## src/rtl/cpu_sequencer_if.sv

```systemverilog
// Instruction-fetch channel between cpu_sequencer (master) and instruction memory (slave).
// imem_addr is held stable while imem_req is high; imem_data is valid in the imem_ack cycle.
interface cpu_sequencer_if;
   logic        imem_req;
   logic [11:0] imem_addr;
   logic        imem_ack;
   logic [18:0] imem_data;

   modport master (output imem_req, output imem_addr, input imem_ack, input imem_data);
   modport slave  (input imem_req, input imem_addr, output imem_ack, output imem_data);
endinterface

```

## src/rtl/cpu_sequencer.sv

```systemverilog
// Multi-cycle control sequencer: fetch/decode/exec/mem/wb FSM, PC, IR, Z/C flags, call stack.
// Optional macro CALLSTACK_GUARD_EN: stack overflow/underflow raises sticky fault and halts.
module cpu_sequencer #(
   parameter int          STACK_DEPTH = 8,
   parameter logic [11:0] PC_RESET    = 12'h000
) (
   input  logic                  clk,
   input  logic                  rst,
   cpu_sequencer_if.master       imem,
   output logic [18:0]           ir,
   output logic [11:0]           pc,
   output logic                  reg_we,
   output logic                  ra2_sel,
   output logic [1:0]            wb_sel,
   output logic                  dmem_re,
   output logic                  dmem_we,
   input  logic                  alu_cout,
   input  logic                  alu_zero,
   input  logic                  sh_cout,
   input  logic                  sh_zero,
   output logic                  flag_z,
   output logic                  flag_c,
   output logic                  retired,
   output logic                  fault
);

   localparam int AW = $clog2(STACK_DEPTH);
`ifdef CALLSTACK_GUARD_EN
   // One extra bit so a completely full stack (sp == STACK_DEPTH) is representable.
   localparam int SPW = AW + 1;
`else
   localparam int SPW = AW;
`endif

   typedef enum logic [2:0] {
      S_IDLE, S_FETCH, S_DECODE, S_EXEC, S_MEM, S_WB, S_HALT
   } state_t;

   state_t           state, state_next;
   logic [SPW-1:0]   sp, sp_inc, sp_dec;
   logic [11:0]      stack [STACK_DEPTH];
   logic [11:0]      pc_next;
   logic             fetch_req, ir_load, pc_we, push, pop, flag_we, fault_set;
   logic             z_next, c_next;
   logic             is_alu, is_mem, is_br, is_sh, is_ret, is_call;
   logic             br_taken, stack_fault;

   assign is_alu  = ~ir[18];
   assign is_mem  = (ir[18:16] == 3'b100);
   assign is_br   = (ir[18:16] == 3'b101);
   assign is_sh   = (ir[18:16] == 3'b110);
   assign is_ret  = (ir[18:16] == 3'b111) &  ir[15];
   assign is_call = (ir[18:16] == 3'b111) & ~ir[15] & ir[14];

   assign sp_inc = sp + SPW'(1);
   assign sp_dec = sp - SPW'(1);

`ifdef CALLSTACK_GUARD_EN
   assign stack_fault = (is_call && (sp == SPW'(STACK_DEPTH))) || (is_ret && (sp == '0));
`else
   assign stack_fault = 1'b0;
`endif

   always_comb begin
      case (ir[15:14])
         2'b00:   br_taken =  flag_z;
         2'b01:   br_taken = ~flag_z;
         2'b10:   br_taken =  flag_c;
         default: br_taken = ~flag_c;
      endcase
   end

   assign imem.imem_req  = fetch_req;
   assign imem.imem_addr = pc;

   always_comb begin
      state_next = state;
      fetch_req  = 1'b0;
      reg_we     = 1'b0;
      ra2_sel    = 1'b0;
      wb_sel     = 2'b00;
      dmem_re    = 1'b0;
      dmem_we    = 1'b0;
      retired    = 1'b0;
      ir_load    = 1'b0;
      pc_we      = 1'b0;
      pc_next    = pc;
      push       = 1'b0;
      pop        = 1'b0;
      flag_we    = 1'b0;
      z_next     = flag_z;
      c_next     = flag_c;
      fault_set  = 1'b0;
      case (state)
         S_IDLE: state_next = S_FETCH;
         S_FETCH: begin
            fetch_req = 1'b1;
            if (imem.imem_ack) begin
               ir_load    = 1'b1;
               pc_we      = 1'b1;
               pc_next    = pc + 12'd1;
               state_next = S_DECODE;
            end
         end
         S_DECODE: begin
            if (is_alu || is_sh) begin
               state_next = S_EXEC;
            end else if (is_mem) begin
               state_next = S_MEM;
            end else if (is_br) begin
               retired    = 1'b1;
               state_next = S_FETCH;
               if (br_taken) begin
                  pc_we   = 1'b1;
                  pc_next = pc + {4'b0, ir[7:0]};
               end
            end else if (stack_fault) begin
               fault_set  = 1'b1;
               state_next = S_HALT;
            end else if (is_ret) begin
               pop        = 1'b1;
               pc_we      = 1'b1;
               pc_next    = stack[sp_dec[AW-1:0]];
               retired    = 1'b1;
               state_next = S_FETCH;
            end else begin
               // pc already points past the call, so it is the return address.
               push       = is_call;
               pc_we      = 1'b1;
               pc_next    = ir[11:0];
               retired    = 1'b1;
               state_next = S_FETCH;
            end
         end
         S_EXEC: begin
            retired    = 1'b1;
            flag_we    = 1'b1;
            state_next = S_FETCH;
            if (ir == '0) begin
               z_next = 1'b0;
               c_next = 1'b0;
            end else if (is_sh) begin
               reg_we = 1'b1;
               wb_sel = 2'b10;
               z_next = sh_zero;
               c_next = sh_cout;
            end else begin
               reg_we = 1'b1;
               z_next = alu_zero;
               c_next = alu_cout;
            end
         end
         S_MEM: begin
            if (ir[14]) begin
               ra2_sel    = 1'b1;
               dmem_we    = 1'b1;
               retired    = 1'b1;
               state_next = S_FETCH;
            end else begin
               dmem_re    = 1'b1;
               state_next = S_WB;
            end
         end
         S_WB: begin
            wb_sel     = 2'b01;
            reg_we     = 1'b1;
            retired    = 1'b1;
            state_next = S_FETCH;
         end
         S_HALT: state_next = S_HALT;
         default: state_next = S_IDLE;
      endcase
   end

   always_ff @(posedge clk or posedge rst) begin
      if (rst) begin
         state  <= S_IDLE;
         pc     <= PC_RESET;
         ir     <= '0;
         sp     <= '0;
         flag_z <= 1'b0;
         flag_c <= 1'b0;
         fault  <= 1'b0;
      end else begin
         state <= state_next;
         if (ir_load) ir <= imem.imem_data;
         if (pc_we)   pc <= pc_next;
         if (push)     sp <= sp_inc;
         else if (pop) sp <= sp_dec;
         if (flag_we) begin
            flag_z <= z_next;
            flag_c <= c_next;
         end
         if (fault_set) fault <= 1'b1;
      end
   end

   // Stack storage is plain data; reset discards it by clearing sp only.
   always_ff @(posedge clk) begin
      if (push) stack[sp[AW-1:0]] <= pc;
   end

endmodule

```

## src/flat_wrapper.sv

```systemverilog
// flat-port wrapper written by rule: the top's interface ports become plain ports
module cpu_sequencer_flat 
#(
   parameter int          STACK_DEPTH = 8,
   parameter logic [11:0] PC_RESET    = 12'h000
)
  (clk, rst, ir, pc, reg_we, ra2_sel, wb_sel, dmem_re, dmem_we, alu_cout, alu_zero, sh_cout, sh_zero, flag_z, flag_c, retired, fault, imem_imem_req, imem_imem_addr, imem_imem_ack, imem_imem_data);
  cpu_sequencer_if imem_i ();
  input  logic clk;
  input  logic rst;
  output logic [18:0] ir;
  output logic [11:0] pc;
  output logic reg_we;
  output logic ra2_sel;
  output logic [1:0] wb_sel;
  output logic dmem_re;
  output logic dmem_we;
  input  logic alu_cout;
  input  logic alu_zero;
  input  logic sh_cout;
  input  logic sh_zero;
  output logic flag_z;
  output logic flag_c;
  output logic retired;
  output logic fault;
  output wire logic [$bits(imem_i.imem_req)-1:0] imem_imem_req;
  output wire logic [$bits(imem_i.imem_addr)-1:0] imem_imem_addr;
  input wire logic [$bits(imem_i.imem_ack)-1:0] imem_imem_ack;
  input wire logic [$bits(imem_i.imem_data)-1:0] imem_imem_data;
  assign imem_imem_req = imem_i.imem_req;
  assign imem_imem_addr = imem_i.imem_addr;
  assign imem_i.imem_ack = imem_imem_ack;
  assign imem_i.imem_data = imem_imem_data;
  cpu_sequencer #(.STACK_DEPTH(STACK_DEPTH), .PC_RESET(PC_RESET)) u_core (.clk(clk), .rst(rst), .imem(imem_i), .ir(ir), .pc(pc), .reg_we(reg_we), .ra2_sel(ra2_sel), .wb_sel(wb_sel), .dmem_re(dmem_re), .dmem_we(dmem_we), .alu_cout(alu_cout), .alu_zero(alu_zero), .sh_cout(sh_cout), .sh_zero(sh_zero), .flag_z(flag_z), .flag_c(flag_c), .retired(retired), .fault(fault));
endmodule
```

## config.mk

```make
export PLATFORM = asap7
export DESIGN_NAME = cpu_sequencer_flat
export DESIGN_NICKNAME = d
export VERILOG_FILES = /design/src/rtl/cpu_sequencer_if.sv /design/src/rtl/cpu_sequencer.sv /design/src/flat_wrapper.sv
export SDC_FILE = /design/constraint.sdc
export NUM_CORES = 1
export LEC_CHECK = 0
export ABC_CLOCK_PERIOD_IN_PS = 803
export BUFFER_PORTS_ARGS = -buffer_cell BUFx2_ASAP7_75t_R
export CAP_MARGIN = 40
export CORE_MARGIN = 1
export CORE_UTILIZATION = 55
export CORNER = WC
export CTS_CLUSTER_DIAMETER = 30
export DETAILED_ROUTE_END_ITERATION = 8
export PLACE_DENSITY = 0.78
export SYNTH_ARGS = -nofsm -noshare
export SYNTH_HDL_FRONTEND = slang
export SYNTH_SLANG_ARGS = --single-unit
```

## constraint.sdc

```tcl
# times in ps, capacitances in fF
create_clock -name clk -period 803 [get_ports clk]
set_input_delay 80.3 -clock clk [delete_from_list [all_inputs] [get_ports clk]]
set_output_delay 80.3 -clock clk [all_outputs]
set_load 5 [all_outputs]
```

[Word-level counts from Yosys, hierarchy flattened]
Memories as Yosys holds them, arrays and structs flattened.
Index checks and enable logic that the tools add are counted.
Operators by class
  add/sub/neg operators: 4
  multipliers: 0
  div/mod/pow operators: 0
  magnitude comparators: 0
  equality and inequality tests: 16
  shifts and indexed selects: 0
  muxes and demuxes: 52
  bitwise operators: 7
  reductions and logical operators: 10
Operators by type and width (number)
  2-to-1 mux 12 bit: 6
  2-to-1 mux 1 bit: 31
  case mux 12 bit (2 select lines): 1
  equality test 3 bit (second input constant): 7
  logical NOT 19 bit: 1
  2-to-1 mux 3 bit: 6
  case mux 3 bit (5 select lines): 1
  adder 12 x 1 -> 12 bit (second input constant): 1
  adder 12 x 8 -> 12 bit: 1
  equality test 3 x 2 -> 1 bit (second input constant): 2
  inequality test 2 bit (second input constant): 3
  case mux 1 bit (3 select lines): 2
  AND reduction 6 bit: 1
  2-to-1 mux 2 bit: 2
  inverter 1 bit: 4
  case mux 1 bit (2 select lines): 2
  case mux 2 bit (2 select lines): 1
  nonzero test 2 bit: 2
  adder 3 x 1 -> 3 bit (second input constant): 1
  AND 1 bit: 3
  equality test 3 x 1 -> 1 bit (second input constant): 1
  logical NOT 3 bit: 1
  inequality test 3 bit (second input constant): 1
  OR reduction 3 bit: 1
  7 further kinds: 7
Word-level totals
  register bits after elaboration: 39
  latch bits: 0
  memory bits (writable): 96
  memory bits (read-only): 0
  input bits: 26
  output and inout bits: 54
  memories kept: 1
Memories
  u_core.stack: depth 8, bits a word 12, rd ports 1, clocked after memory_dff 0, write ports 1, line cpu_sequencer.sv:41  | logic [11:0] stack [STACK_DEPTH];

[Depth between registers and ports, before layout]
Gate-level depths: netlist of the first run.
  depth after elaboration: 10
  gate-level depth with buffers: 11
  depth with buffers taken out: 9

[Least setup slack after synthesis of the first run]
OpenSTA, ideal clock, no wires.
  kind: register -> register
  start point: register u_core.pc[1], in the netlist u_core.imem.imem_addr[1]
  end point: register u_core.pc[10], in the netlist u_core.imem.imem_addr[10]
  data arrival time: 572.9 ps
  required time: 770.0 ps
  path slack: 197.1 ps
  stages on the path, launching flop included: 11
  path buffers: 1
  cell sequence: DFFASRHQNx1 -> INVx1 -> FAx1 -> MAJx2 -> MAJx2 -> OA21x2 -> OA21x2 -> NOR3x1 -> OR4x1 -> AO32x1 -> BUFx3
On the way
  cells in the longest elaborated chain, start to end: 6
  elaborated cells between the ends (all ways): 8
  those cells by class: 2 x add/sub; 6 x mux
RTL lines
  from (decl): line cpu_sequencer.sv:11  | output logic [11:0] pc,
  from (signal assigned): line cpu_sequencer.sv:187  | if (pc_we) pc <= pc_next;
  adder 12 x 8 -> 12 bit: line cpu_sequencer.sv:115  | pc_next = pc + {4'b0, ir[7:0]};
  2-to-1 mux 12 bit: line cpu_sequencer.sv:113  | if (br_taken) begin
  2-to-1 mux 12 bit: line cpu_sequencer.sv:110  | end else if (is_br) begin
  2-to-1 mux 12 bit: line cpu_sequencer.sv:108  | end else if (is_mem) begin
  2-to-1 mux 12 bit: line cpu_sequencer.sv:106  | if (is_alu || is_sh) begin
  case mux 12 bit (2 select lines) *: line cpu_sequencer.sv:94  | case (state)
Every way passes the cells marked *; elsewhere a longest branch is shown, timed or not. The select of a mux whose other input is x is not followed.
A chain may end at the register's enable or synchronous reset.

[Worst setup path in the final report of the first run]
  start point: register u_core.ir[18]
  end point: memory u_core.stack[5][3]
On the way
  cells in the longest elaborated chain, start to end: 10
  elaborated cells between the ends (all ways): 16
  those cells by class: 4 x eq/ne; 7 x mux; 4 x bitwise; 1 x reduce/logical
RTL lines
  from (decl): line cpu_sequencer.sv:10  | output logic [18:0] ir,
  from (signal assigned): line cpu_sequencer.sv:186  | if (ir_load) ir <= imem.imem_data;
  equality test 3 bit: line cpu_sequencer.sv:52, cpu_sequencer.sv:53
  AND 1 bit (2 in series): line cpu_sequencer.sv:53  | assign is_call = (ir[18:16] == 3'b111) & ~ir[15] & ir[14];
  2-to-1 mux 1 bit: line cpu_sequencer.sv:120  | end else if (is_ret) begin
  2-to-1 mux 1 bit: line cpu_sequencer.sv:110
  2-to-1 mux 1 bit: line cpu_sequencer.sv:108
  2-to-1 mux 1 bit *: line cpu_sequencer.sv:106
  2-to-1 mux 1 bit *: line cpu_sequencer.sv:94
  2-to-1 mux 1 bit *: line cpu_sequencer.sv:200  | if (push) stack[sp[AW-1:0]] <= pc;
  2-to-1 mux 1 bit (implied by the code) *: line cpu_sequencer.sv:200
  to (decl): line cpu_sequencer.sv:41
Every way passes the cells marked *; elsewhere a longest branch is shown, timed or not.

==> key figures, run 1 <==
Setup path
  • Worst path arrival time: ~730 ps
  • Worst Setup SP: u_core.ir[18]
  • Crit path max fanout: 14
  • Crit path required time: about 910 ps
  • Kind of critical path: reg -> reg
  • RR Startpoint: u_core.ir[18]
  • Crit path capture type: register
  • R2r worst-path depth: 8
  • CP Launch Type: register

Synthesis
  • Synth Area per Inst: 0.132 um2
  • Cell taking the most area after synthesis: DFFHQNx1
  • Netlist cell types: 45
  • Synthesized flop and latch total: 135
  • Synthesized instance count: 816
  • Most frequent cells after synthesis: 145 x OA21x2, 117 x NAND2x1, 96 x DFFHQNx1
  • Top-count cell post-synth: OA21x2
  • Synth Flop Type: DFFHQNx1
  • Yosys top cell area share: 26.0%
  • Ys Warns: 1
  • Synth top area cells: DFFHQNx1 26%, OA21x2 14%, DFFASRHQNx1 14%
  • Async SR Flop Fraction: 28.9%
  • Seq/Total Area, Yosys: 39.7%
  • Syn Std Cell Area: 108 um2

Cells and area
  • Finished Layout Cells: just over 1000
  • P&R area growth vs syn: 12.5%
  • Storage cell area: 42.8 um2
  • Nets: around 940
  • Share of cells above drive strength 1: 43.1%
  • Fill cells: between 900 and 1000
  • Multi-input gate area: 56.5 um2
  • N_diodes: 0

Timing
  • Final Cycle Share: 77.9%
  • Max-slew violation count: 0
  • Setup WS post-layout: 178 ps
  • Final hold viol count: 0
  • Setup Skew: between 10 and 15 ps
  • RSZ-0062 raised after global routing: no
  • Count of final setup violators: 0
  • Min Hold Slack: 1.27 ps
  • Slew Limit Headroom: 22.9%
  • Setup_tns: 0 ps
  • Fmax: 1.60 GHz
  • Tmin final: 625 ps
  • Slew @ Worst Pin: 247 ps

Clock network
  • CTS Buffer Depth: 2
  • Clock Sinks: between 100 and 150
  • Htree depth: 4
  • TritonCTS clock tree: done
  • Worst-path clk slew: around 25 ps
  • Clock latency on the worst-skew pair: 128 ps
  • Num CTS Buffers: 17
  • Clk root buf: BUFx4
  • Resized Gates After CTS: 0

Global route
  • GRT overflow: 0
  • Vias in the first global route: a little over 7000
  • GRT Total Usage: 10.9%
  • Pin count of the biggest net entering global routing: 41
  • First-pass GRT wire length: 3.63 mm

Route
  • Number of routed nets with antenna violations: 0
  • Drt drc: 0
  • Drt pass-1 iters: 4
  • Post-Route WL: 2.33 mm
  • Initial DRC count: about 190
  • WL/cell: 2.26 um
  • Vias per inst: 7.82
  • Routed via count: 8050

Floorplan
  • I/O Pins: 80
  • Die height: 16.0 um
  • Die X: 16.0 um
  • Initial core utilization: 56.2%
  • FP Rows: 51
  • Die footprint: between 200 and 300 um2
  • Core area: 192 um2

Placement
  • Routability cong.: ~0.59
  • IO buf count: 78
  • Place WS: 184 ps
  • DP Wirelength: 1.60 mm
  • Placed Cells: 978

Outcome
  • Status: complete, no violations

Worst hold path
  • Hold Crit Class: in -> async

Power and ir drop
  • Leak pwr: 1470 nW
  • Peak VDD IR: 2350 uV
  • Cell Pwr Density: 7010 nW/um2

Job
  • Max-Cap Viols: 0
[where the power goes]
part	switching (W)	internal (W)
sequential	0.0000456	0.000209
combinational	0.000226	0.000197
clock	0.0000718	0.0000997
total	0.000343	0.000506
[path summary, 6_finish.rpt]
| path | to | slack (ps) |
|---|---|---|
| setup reg to reg | u_core.stack[5][3] | 178 |
| hold reg to reg | u_core.flag_z | 91 |
| max in group asynchronous | u_core.ir[15] | 637 |
| min in group clk | u_core.flag_z | 7 |
| setup / recovery | u_core.stack[5][3] | 178 |
| hold / removal | u_core.ir[0] | 1 |
[layout by cell type (no fill, tap or decap), types with 2 or more instances in the layout]
cell type	n
AND2x2	32
AND3x1	10
AND4x1	9
AND5x1	4
AO21x1	58
AO221x1	14
AO22x1	11
AO32x1	2
AOI211x1	2
AOI21x1	4
AOI22x1	2
BUFx10	17
BUFx2	114
BUFx24	2
CKINVDCx5p33	4
DFFASRHQNx1	39
DFFHQNx1	96
INVx1	50
INVx2	3
INVx3	4
INVx5	3
INVx6	2
MAJx2	6
NAND2x1	117
NOR2x1	7
OA211x2	22
OA21x2	145
OA222x2	4
OA22x2	4
OAI21x1	7
OAI22x1	2
OR2x2	14
OR3x1	35
OR4x1	11
OR5x1	3
TIEHIx1	39
XNOR2x2	18
XOR2x2	2
[critical path, stage by stage (launching register included)]
cell         delay (ps)
DFFASRHQNx1         129
NOR2x2               44
AND4x2               71
NAND2x1              25
OR3x1                68
OR4x1               125
BUFx2                79
NAND2x1              25
OA21x2               34
[final cells by class]
type | instances | area share [%]
sequential | 135 | 35.3
tap | 102 | 2.45
inverter | 54 | 2.01
tie | 40 | 1.44
clock inverter | 12 | 1.68
timing repair buffer | 115 | 6.92
clock buffer | 20 | 3.67
multi-input combinational | 552 | 46.6
[stage by stage]
stage / area, um2 / total power, W / util (%)
after floorplan: 109 / 0.000616 / -
after CTS: 121 / 0.000848 / 63.2
after global placement: 113 / 0.000676 / 59.1
final: 121 / 0.000850 / 63.2
after global routing: 121 / 0.000874 / 63.2
after detailed placement: 113 / 0.000678 / 59.1
[logic make-up (layout without fill, tap and decap cells)]
kind of cell,after synthesis,after routing,share of synthesized area [%]
xor gates and xnor gates,21,21,3.14
other,2,40,0.0812
buffers and inverters,127,201,7.83
AOI/OAI and AO/OA,278,278,27.7
DFF,135,135,39.7
and+or+nand+nor,246,246,20.6
adders and majority gates,7,7,0.920
[layer usage]
layer  up-vias  wire (um)  part of all wire (%)  global-route usage (%)
M1        2968          -                     -                       -
M2        4409        883                    38                    26.2
M3         573       1120                    48                    21.2
M4          96        249                    11                    3.04
M5           4         76                   3.3                    2.94
M6           0          0                     0                       0
M7           -          0                     0                       0
[flip-flops by register name, summed over array words and instances (netlist names)]
| signal | count |
|---|---|
| u_core.flag_z | 1 |
| u_core.imem.imem_addr | 12 |
| u_core.state | 3 |
| u_core.sp | 3 |
| u_core.stack | 96 |
| u_core.flag_c | 1 |
| u_core.ir | 19 |
[timing repair]
item / 4_1_cts / 5_1_grt
endpoints found under the hold margin: 33 / 0
hold buffers: 20 / 0
setup buffers: 0 / 0
No activity file was read; power rests on OpenSTA's default activity.
==> run 2, diff against run 1 <==
--- a/config.mk
+++ b/config.mk
@@ -5,15 +5,15 @@
 export SDC_FILE = /design/constraint.sdc
 export NUM_CORES = 1
 export LEC_CHECK = 0
-export ABC_CLOCK_PERIOD_IN_PS = 803
+export ABC_CLOCK_PERIOD_IN_PS = 520
 export BUFFER_PORTS_ARGS = -buffer_cell BUFx2_ASAP7_75t_R
 export CAP_MARGIN = 40
 export CORE_MARGIN = 1
-export CORE_UTILIZATION = 55
+export CORE_UTILIZATION = 54
 export CORNER = WC
 export CTS_CLUSTER_DIAMETER = 30
 export DETAILED_ROUTE_END_ITERATION = 8
-export PLACE_DENSITY = 0.78
+export PLACE_DENSITY = 0.79
 export SYNTH_ARGS = -nofsm -noshare
 export SYNTH_HDL_FRONTEND = slang
 export SYNTH_SLANG_ARGS = --single-unit
==> constraint.sdc (replaced) <==
# times in ps, capacitances in fF
create_clock -name clk -period 520 [get_ports clk]
set_input_delay 52 -clock clk [delete_from_list [all_inputs] [get_ports clk]]
set_output_delay 52 -clock clk [all_outputs]
set_load 5 [all_outputs]
==> run 2 against run 1 <==
The run now ends with setup timing unresolved; non-clock buffer count up 74; via count up 4.3%; setup slack worse by 200 ps; core utilization up 0.97 points; critical endpoint is now reg_we; critical path type is now reg -> out.
==> key figures, run 2 (synthesis gave the netlist of run 1 again) <==
Cells and area
  • N_diodes: 0 (unchanged)
  • Storage cell area: 42.8 um2 (unchanged)
  • Commonest non-fill, non-tap cell in the layout: BUFx2
  • Multi-input gate area: 56.6 um2 (+0.15%)
  • P&R area growth vs syn: 17.9%
  • Most frequent cells in the layout: 169 x BUFx2, 145 x OA21x2, 116 x NAND2x1
  • Share of cells above drive strength 1: 48.0% (+4.9 points)
  • Fill cells: 1026 (+3.5%)
  • Max reg flops: 96 (unchanged)
  • Nets: 1016 (+7.9%)
  • Finished Layout Cells: 1106 (+7.4%)
  • Post-route cell area: 127 um2 (+4.7%)

Placement
  • Routability cong.: 0.599 (+1.1%)
  • Placed Cells: 1022 (+4.5%)
  • DP Wirelength: 1.70 mm (+6.3%)
  • IO buf count: 78 (unchanged)
  • Placed inst area: 117 um2 (+3.3%)

Setup path
  • CP Cell Sequence: BUFx3 -> AND4x1 -> AND5x1 -> AND4x1 -> AO21x2 -> NAND2x1 -> BUFx3
  • CP Launch Type: register
  • Worst path arrival time: 488 ps (-242 ps)
  • Crit path required time: 468 ps (-439 ps)
  • CP delay by family, top: simple AND/OR/NAND/NOR gates
  • Critical path's slowest cell: DFFASRHQNx1
  • Critical path depth: 7 (-1)
  • Crit path max fanout: 2 (-12)
  • Kind of critical path: reg -> out
  • R2r worst-path depth: 10 (+2)
  • CP bufs+invs: 2 (+1)
  • Crit path largest cell delay: 89 ps (-40 ps)
  • Crit path capture type: output port

Job
  • Max-Cap Viols: 0 (unchanged)

Timing
  • Tmin final: 540 ps
  • Fmax: 1.85 GHz
  • Slew Limit Headroom: 21.7% (-1.1 points)
  • Slew @ Worst Pin: 250 ps (+3.67 ps)
  • Max-slew violation count: 0 (unchanged)
  • Setup Skew: 8.10 ps (-3.28 ps)
  • Setup WS post-layout: -19.8 ps (-197 ps)
  • Final hold viol count: 0 (unchanged)
  • Count of final setup violators: 1 (+1)
  • RSZ-0062 raised after global routing: yes
  • Final Cycle Share: 104%

Clock network
  • TritonCTS clock tree: done
  • CTS Buffer Depth: 2 (unchanged)
  • Clock latency on the worst-skew pair: 124 ps (-4 ps)
  • Num CTS Buffers: 17 (unchanged)
  • Clock Sinks: 135 (unchanged)
  • Clk root buf: BUFx4
  • Worst-path clk slew: 22 ps (-3 ps)
  • Htree depth: 4 (unchanged)

Power and ir drop
  • Leak pwr: 1590 nW (+8.2%)
  • Logic pwr share: 53.4% (+3.6 points)
  • Reg power frac: 27.0% (-3.0 points)
  • Cell Int Power: 0.000833 W (+65%)
  • Cell Pwr Density: 10800 nW/um2 (+54%)
  • Total net switching power: 0.000534 W (+56%)
  • Peak VDD IR: 3720 uV (+58%)
  • Sw frac: 39.0% (-1.3 points)
  • Clock share of power: 19.6% (-0.6 points)

Global route
  • First-pass GRT wire length: 3.85 mm (+6.2%)
  • Pin count of the biggest net entering global routing: 35 (-15%)
  • GRT Total Usage: 11.5% (+0.59 points)
  • Vias in the first global route: 7435 (+4.5%)
  • GRT overflow: 0 (unchanged)

Worst hold path
  • Hold depth: 5
  • Hold Crit Class: in -> reg

Route
  • Routed via count: 8399 (+4.3%)
  • Drt pass-1 iters: 6 (+2)
  • WL/cell: 2.23 um (-1.5%)
  • Number of routed nets with antenna violations: 0 (unchanged)
  • Drt drc: 0 (unchanged)
  • Initial DRC count: 206 (+6.7%)
  • Post-Route WL: 2.47 mm (+5.7%)
  • Vias per inst: 7.59 (-2.8%)

Outcome
  • Failing checks: setup timing
  • Status: finished with violations

Floorplan
  • Initial core utilization: 54.5% (-1.7 points)
  • I/O Pins: 80 (unchanged)
  • Core area: 198 um2 (+3.1%)
  • Die X: 16.1 um (+0.81%)
  • FP Rows: 52 (+2.0%)
  • Die footprint: 260 um2 (+1.6%)
  • Die height: 16.1 um (+0.81%)
run 2: cell types whose count changed in the layout (fill, tap and decap cells not counted), sizes merged:
cell     previous run  this run
BUF               135       214
INV                62        61
CKINVDC             4         0
run 2: worst min-delay path, delay by kind of cell:
family / cells / cell delay [ps]
buffers and inverters: 2 / 48
AO/OA/AOI/OAI: 2 / 38
AND/OR/NAND/NOR: 1 / 15
run 2: final cells by class:
class	instances	area share (%)
sequential	135	33.7
clock inverter	7	0.459
tap	104	2.39
clock buffer	25	4.11
timing repair buffer	189	11.5
multi-input combinational	552	44.5
tie	40	1.38
inverter	54	1.97
run 2: power by group through the flow:
stage                     Clock [W]  Combinational (W)  Sequential [W]
after global routing       0.000277           0.000756        0.000372
after CTS                  0.000269           0.000718        0.000368
after floorplan                   0           0.000580        0.000371
final                      0.000268           0.000731        0.000369
after global placement            0           0.000697        0.000377
after detailed placement          0           0.000698        0.000377
run 2: what timing repair did:
action	in CTS	in global routing
endpoints found under the hold margin	54	0
hold buffers	43	0
pin swaps	5	3
setup endpoints to repair	6	13
cloned	0	0
resized for setup	8	7
setup buffers	6	3
run 2: stage by stage:
step	power [W]	util [%]	worst slack [ps]	hold WS [ps]	setup TNS, ps
after global placement	0.00107	59.2	6.72	92.3	0
after global routing	0.00141	64.2	-29.5	4.44	-42.8
after floorplan	0.000952	-	-23.6	66.8	-33.3
final	0.00137	64.2	-19.8	8.69	-19.8
after CTS	0.00136	64.0	-17.8	4.83	-17.8
after detailed placement	0.00108	59.2	3.19	92.4	0
run 2: final timing paths:
path,from,end,slack [ps]
min,alu_zero,u_core.flag_z,9
min reg2reg,u_core.flag_z,u_core.flag_z,93
max reg2reg,u_core.ir[0],u_core.imem.imem_addr[8],0.3
min in group asynchronous,rst,u_core.ir[6],21
max,u_core.ir[0],reg_we,-20
max in group asynchronous,rst,u_core.ir[4],359
run 2: layer usage:
| metal | track usage, % | wire length [um] | vias up |
|---|---|---|---|
| M4 | 2.49 | 278 | 93 |
| M1 | - | - | 3115 |
| M6 | 0 | 0 | 0 |
| M3 | 22.4 | 1190 | 625 |
| M2 | 28.3 | 915 | 4566 |
| M5 | 3.05 | 80 | 0 |
| M7 | 0 | 0 | - |
==> run 3, diff against run 2 <==
--- a/config.mk
+++ b/config.mk
@@ -5,6 +5,7 @@
 export SDC_FILE = /design/constraint.sdc
 export NUM_CORES = 1
 export LEC_CHECK = 0
+export ABC_AREA = 1
 export ABC_CLOCK_PERIOD_IN_PS = 520
 export BUFFER_PORTS_ARGS = -buffer_cell BUFx2_ASAP7_75t_R
 export CAP_MARGIN = 40
==> run 3 against run 2 <==
The run now ends clean; clock skew up 0.11 ps; core utilization shrank 0.90 points; wire length grew 5.4%; cell count up 6.6%; first-iteration DRC count down 18%; sequential power shrank 4%; fmax grew 5.2%; synthesized area grew 4.7%; critical endpoint unchanged; highest routed layer unchanged.
==> key figures, run 3 <==
Placement
  • Place WS: 30.8 ps (+27.7 ps)
  • Routability cong.: 0.580 (-3.2%)
  • IO buf count: 78 (unchanged)
  • DP Wirelength: 1.87 mm (+9.8%)

Synthesis
  • Syn Std Cell Area: 113 um2 (+4.7%)
  • Synth Flop Type: DFFHQNx1
  • Synth Area per Inst: 0.126 um2 (-4.5%)
  • Synthesized instance count: 894 (+9.6%)
  • Most frequent cells after synthesis: 133 x AO21x1, 129 x NOR2x1, 96 x DFFHQNx1
  • Area share of fa/ha/maj cells after synthesis: 0.181% (-0.74 points)
  • Simple-gate portion of the synthesized area: 21.9% (+1.3 points)
  • Synth top area cells: DFFHQNx1 25%, DFFASRHQNx1 13%, AO21x1 10%
  • Main combinational cell family by area after synthesis: compound AO/OA/AOI/OAI gates
  • Synthesized flop and latch total: 135 (unchanged)
  • Async SR Flop Fraction: 28.9% (unchanged)
  • Seq/Total Area, Yosys: 37.9% (-1.8 points)
  • Top-count cell post-synth: AO21x1
  • Cell taking the most area after synthesis: DFFHQNx1
  • Netlist cell types: 40 (-11%)
  • Ys Warns: 1 (unchanged)
  • Post-synthesis xor/xnor area fraction: 2.42% (-0.72 points)
  • Compound-Gate Fraction of Synth Area: 27.6% (-0.072 points)
  • Yosys top cell area share: 24.8% (-1.2 points)

Power and ir drop
  • Cell Pwr Density: 10300 nW/um2 (-4.2%)
  • Peak VDD IR: 3730 uV (+0.33%)
  • Leak pwr: 1560 nW (-2.0%)

Cells and area
  • Multi-input gate area: 59.0 um2 (+4.3%)
  • Max reg flops: 96 (unchanged)
  • Storage cell area: 42.8 um2 (unchanged)
  • Commonest non-fill, non-tap cell in the layout: BUFx2
  • N_diodes: 0 (unchanged)
  • Fill cells: 1031 (+0.49%)
  • Nets: 1088 (+7.1%)
  • Fin util: 63.3% (-0.90 points)
  • P&R area growth vs syn: 15.8%
  • Most frequent cells in the layout: 169 x BUFx2, 132 x AO21x1, 129 x NOR2x1
  • Share of cells above drive strength 1: 30.7% (-17 points)

Clock network
  • Clock Sinks: 135 (unchanged)
  • Htree depth: 4 (unchanged)
  • Worst-path clk slew: 23 ps (about the same)
  • CTS Buffer Depth: 2 (unchanged)
  • Clock latency on the worst-skew pair: 125 ps (about the same)
  • TritonCTS clock tree: done
  • Num CTS Buffers: 17 (unchanged)
  • Clk root buf: BUFx4

Route
  • Routed via count: 8564 (+2.0%)
  • Initial DRC count: 168 (-18%)
  • Number of routed nets with antenna violations: 0 (unchanged)
  • Drt drc: 0 (unchanged)
  • Post-Route WL: 2.60 mm (+5.4%)
  • Drt pass-1 iters: 4 (-2)
  • Vias per inst: 7.26 (-4.3%)
  • WL/cell: 2.20 um (-1.1%)

Timing
  • Fmax: 1.95 GHz (+5.2%)
  • Tmin final: 513 ps (-26.7 ps)
  • Count of final setup violators: 0 (-1)
  • Min Hold Slack: 6.09 ps (-2.60 ps)
  • RSZ-0062 raised after global routing: yes
  • Setup Skew: 8.22 ps (+0.114 ps)
  • Setup_tns: 0 ps (+19.8 ps)
  • Max-slew violation count: 0 (unchanged)
  • Slew @ Worst Pin: 210 ps (-40.9 ps)
  • Final hold viol count: 0 (unchanged)
  • Setup WS post-layout: 6.89 ps (+26.7 ps)
  • Final Cycle Share: 98.7% (-5.1 points)
  • Slew Limit Headroom: 34.5% (+13 points)

Floorplan
  • Die height: 16.5 um (+2.0%)
  • Core area: 206 um2 (+4.3%)
  • I/O Pins: 80 (unchanged)
  • Initial core utilization: 54.7% (+0.21 points)
  • Die footprint: 271 um2 (+4.1%)
  • Die X: 16.5 um (+2.0%)
  • FP Rows: 53 (+1.9%)

Global route
  • Vias in the first global route: 7688 (+3.4%)
  • First-pass GRT wire length: 3.98 mm (+3.1%)
  • GRT overflow: 0 (unchanged)
  • GRT Total Usage: 11.7% (+0.22 points)
  • Pin count of the biggest net entering global routing: 29 (-17%)

Worst hold path
  • Hold Crit Class: in -> reg

Setup path
  • Crit path capture type: output port
  • Worst path arrival time: 461 ps (-27 ps)
  • Crit path required time: 468 ps (about the same)
  • Crit path max fanout: 3 (+1)
  • Kind of critical path: reg -> out
  • CP Launch Type: register

Outcome
  • Status: complete, no violations

Job
  • Max-Cap Viols: 0 (unchanged)
run 3: changes by cell type after synthesis, moves of 30 or more:
cell     before  now
INVx1        51   83
OA21x2      145   38
AOI21x1       4   39
AO21x1       58  133
AND3x1       10   40
NAND2x1     117   58
NOR2x1        7  129
run 3: final cells by class:
cell class              instances  area share, %
clock inverters                 7          0.469
well taps                     106           2.37
multi-input cells             588           45.2
clock buffers                  24           3.94
inverters                      94           3.37
tie cells                      40           1.34
repair buffers                185           10.6
flip-flops and latches        135           32.7
run 3: repair_timing:
action | CTS | global route
endpoints found under the hold margin | 48 | 14
setup endpoints to repair | 1 | 3
resized for setup | 4 | 6
hold buffers | 30 | 14
pin swaps | 0 | 1
setup buffers | 4 | 4
run 3: through the flow:
| step | area (um2) | power, W | instances |
|---|---|---|---|
| 3_5_place_dp | 121 | 0.00106 | 1097 |
| 2_1_floorplan | 114 | 0.000939 | 932 |
| 6_report | 131 | 0.00135 | 1179 |
| 4_1_cts | 129 | 0.00134 | 1162 |
| 3_3_place_gp | 121 | 0.00106 | 1097 |
| 5_1_grt | 131 | 0.00139 | 1179 |
run 3: worst paths after layout:
check	from	end	slack, ps	cells after the start
max	u_core.ir[2]	reg_we	7	6
min	imem_imem_data[10]	u_core.ir[10]	6	4
max reg2reg	u_core.state[0]	u_core.stack[6][9]	15	9
min reg2reg	u_core.flag_z	u_core.flag_z	85	1
max in group asynchronous	rst	u_core.ir[10]	361	4
min in group asynchronous	rst	u_core.flag_z	8	3
run 3: worst max-delay path: stages (launching register included):
cell         delay [ps]
DFFASRHQNx1          89
BUFx3                38
AND4x1               44
AND5x1               62
AO21x2               44
NAND2x1              16
BUFx2                43
run 3: power by group:
part	internal, W	switching, W
registers	0.000308	0.0000482
clock network	0.000168	0.000101
logic	0.000289	0.000432
run 3: cells by family (layout without fill, tap and decap cells):
logic type	count (synthesis)	after routing
buf+inv	169	310
flops	135	135
simple gates	272	272
xor+xnor	17	17
other cells	2	40
compound gates	298	298
fa+ha+maj	1	1
run 3: layer usage:
metal | GRT usage [%] | up-vias | wire (um)
M1 | - | 3229 | -
M2 | 28.1 | 4618 | 927
M3 | 23.6 | 618 | 1290
M4 | 2.68 | 99 | 288
M5 | 3.05 | 0 | 93
M6 | 0 | 0 | 0
M7 | 0 | - | 0
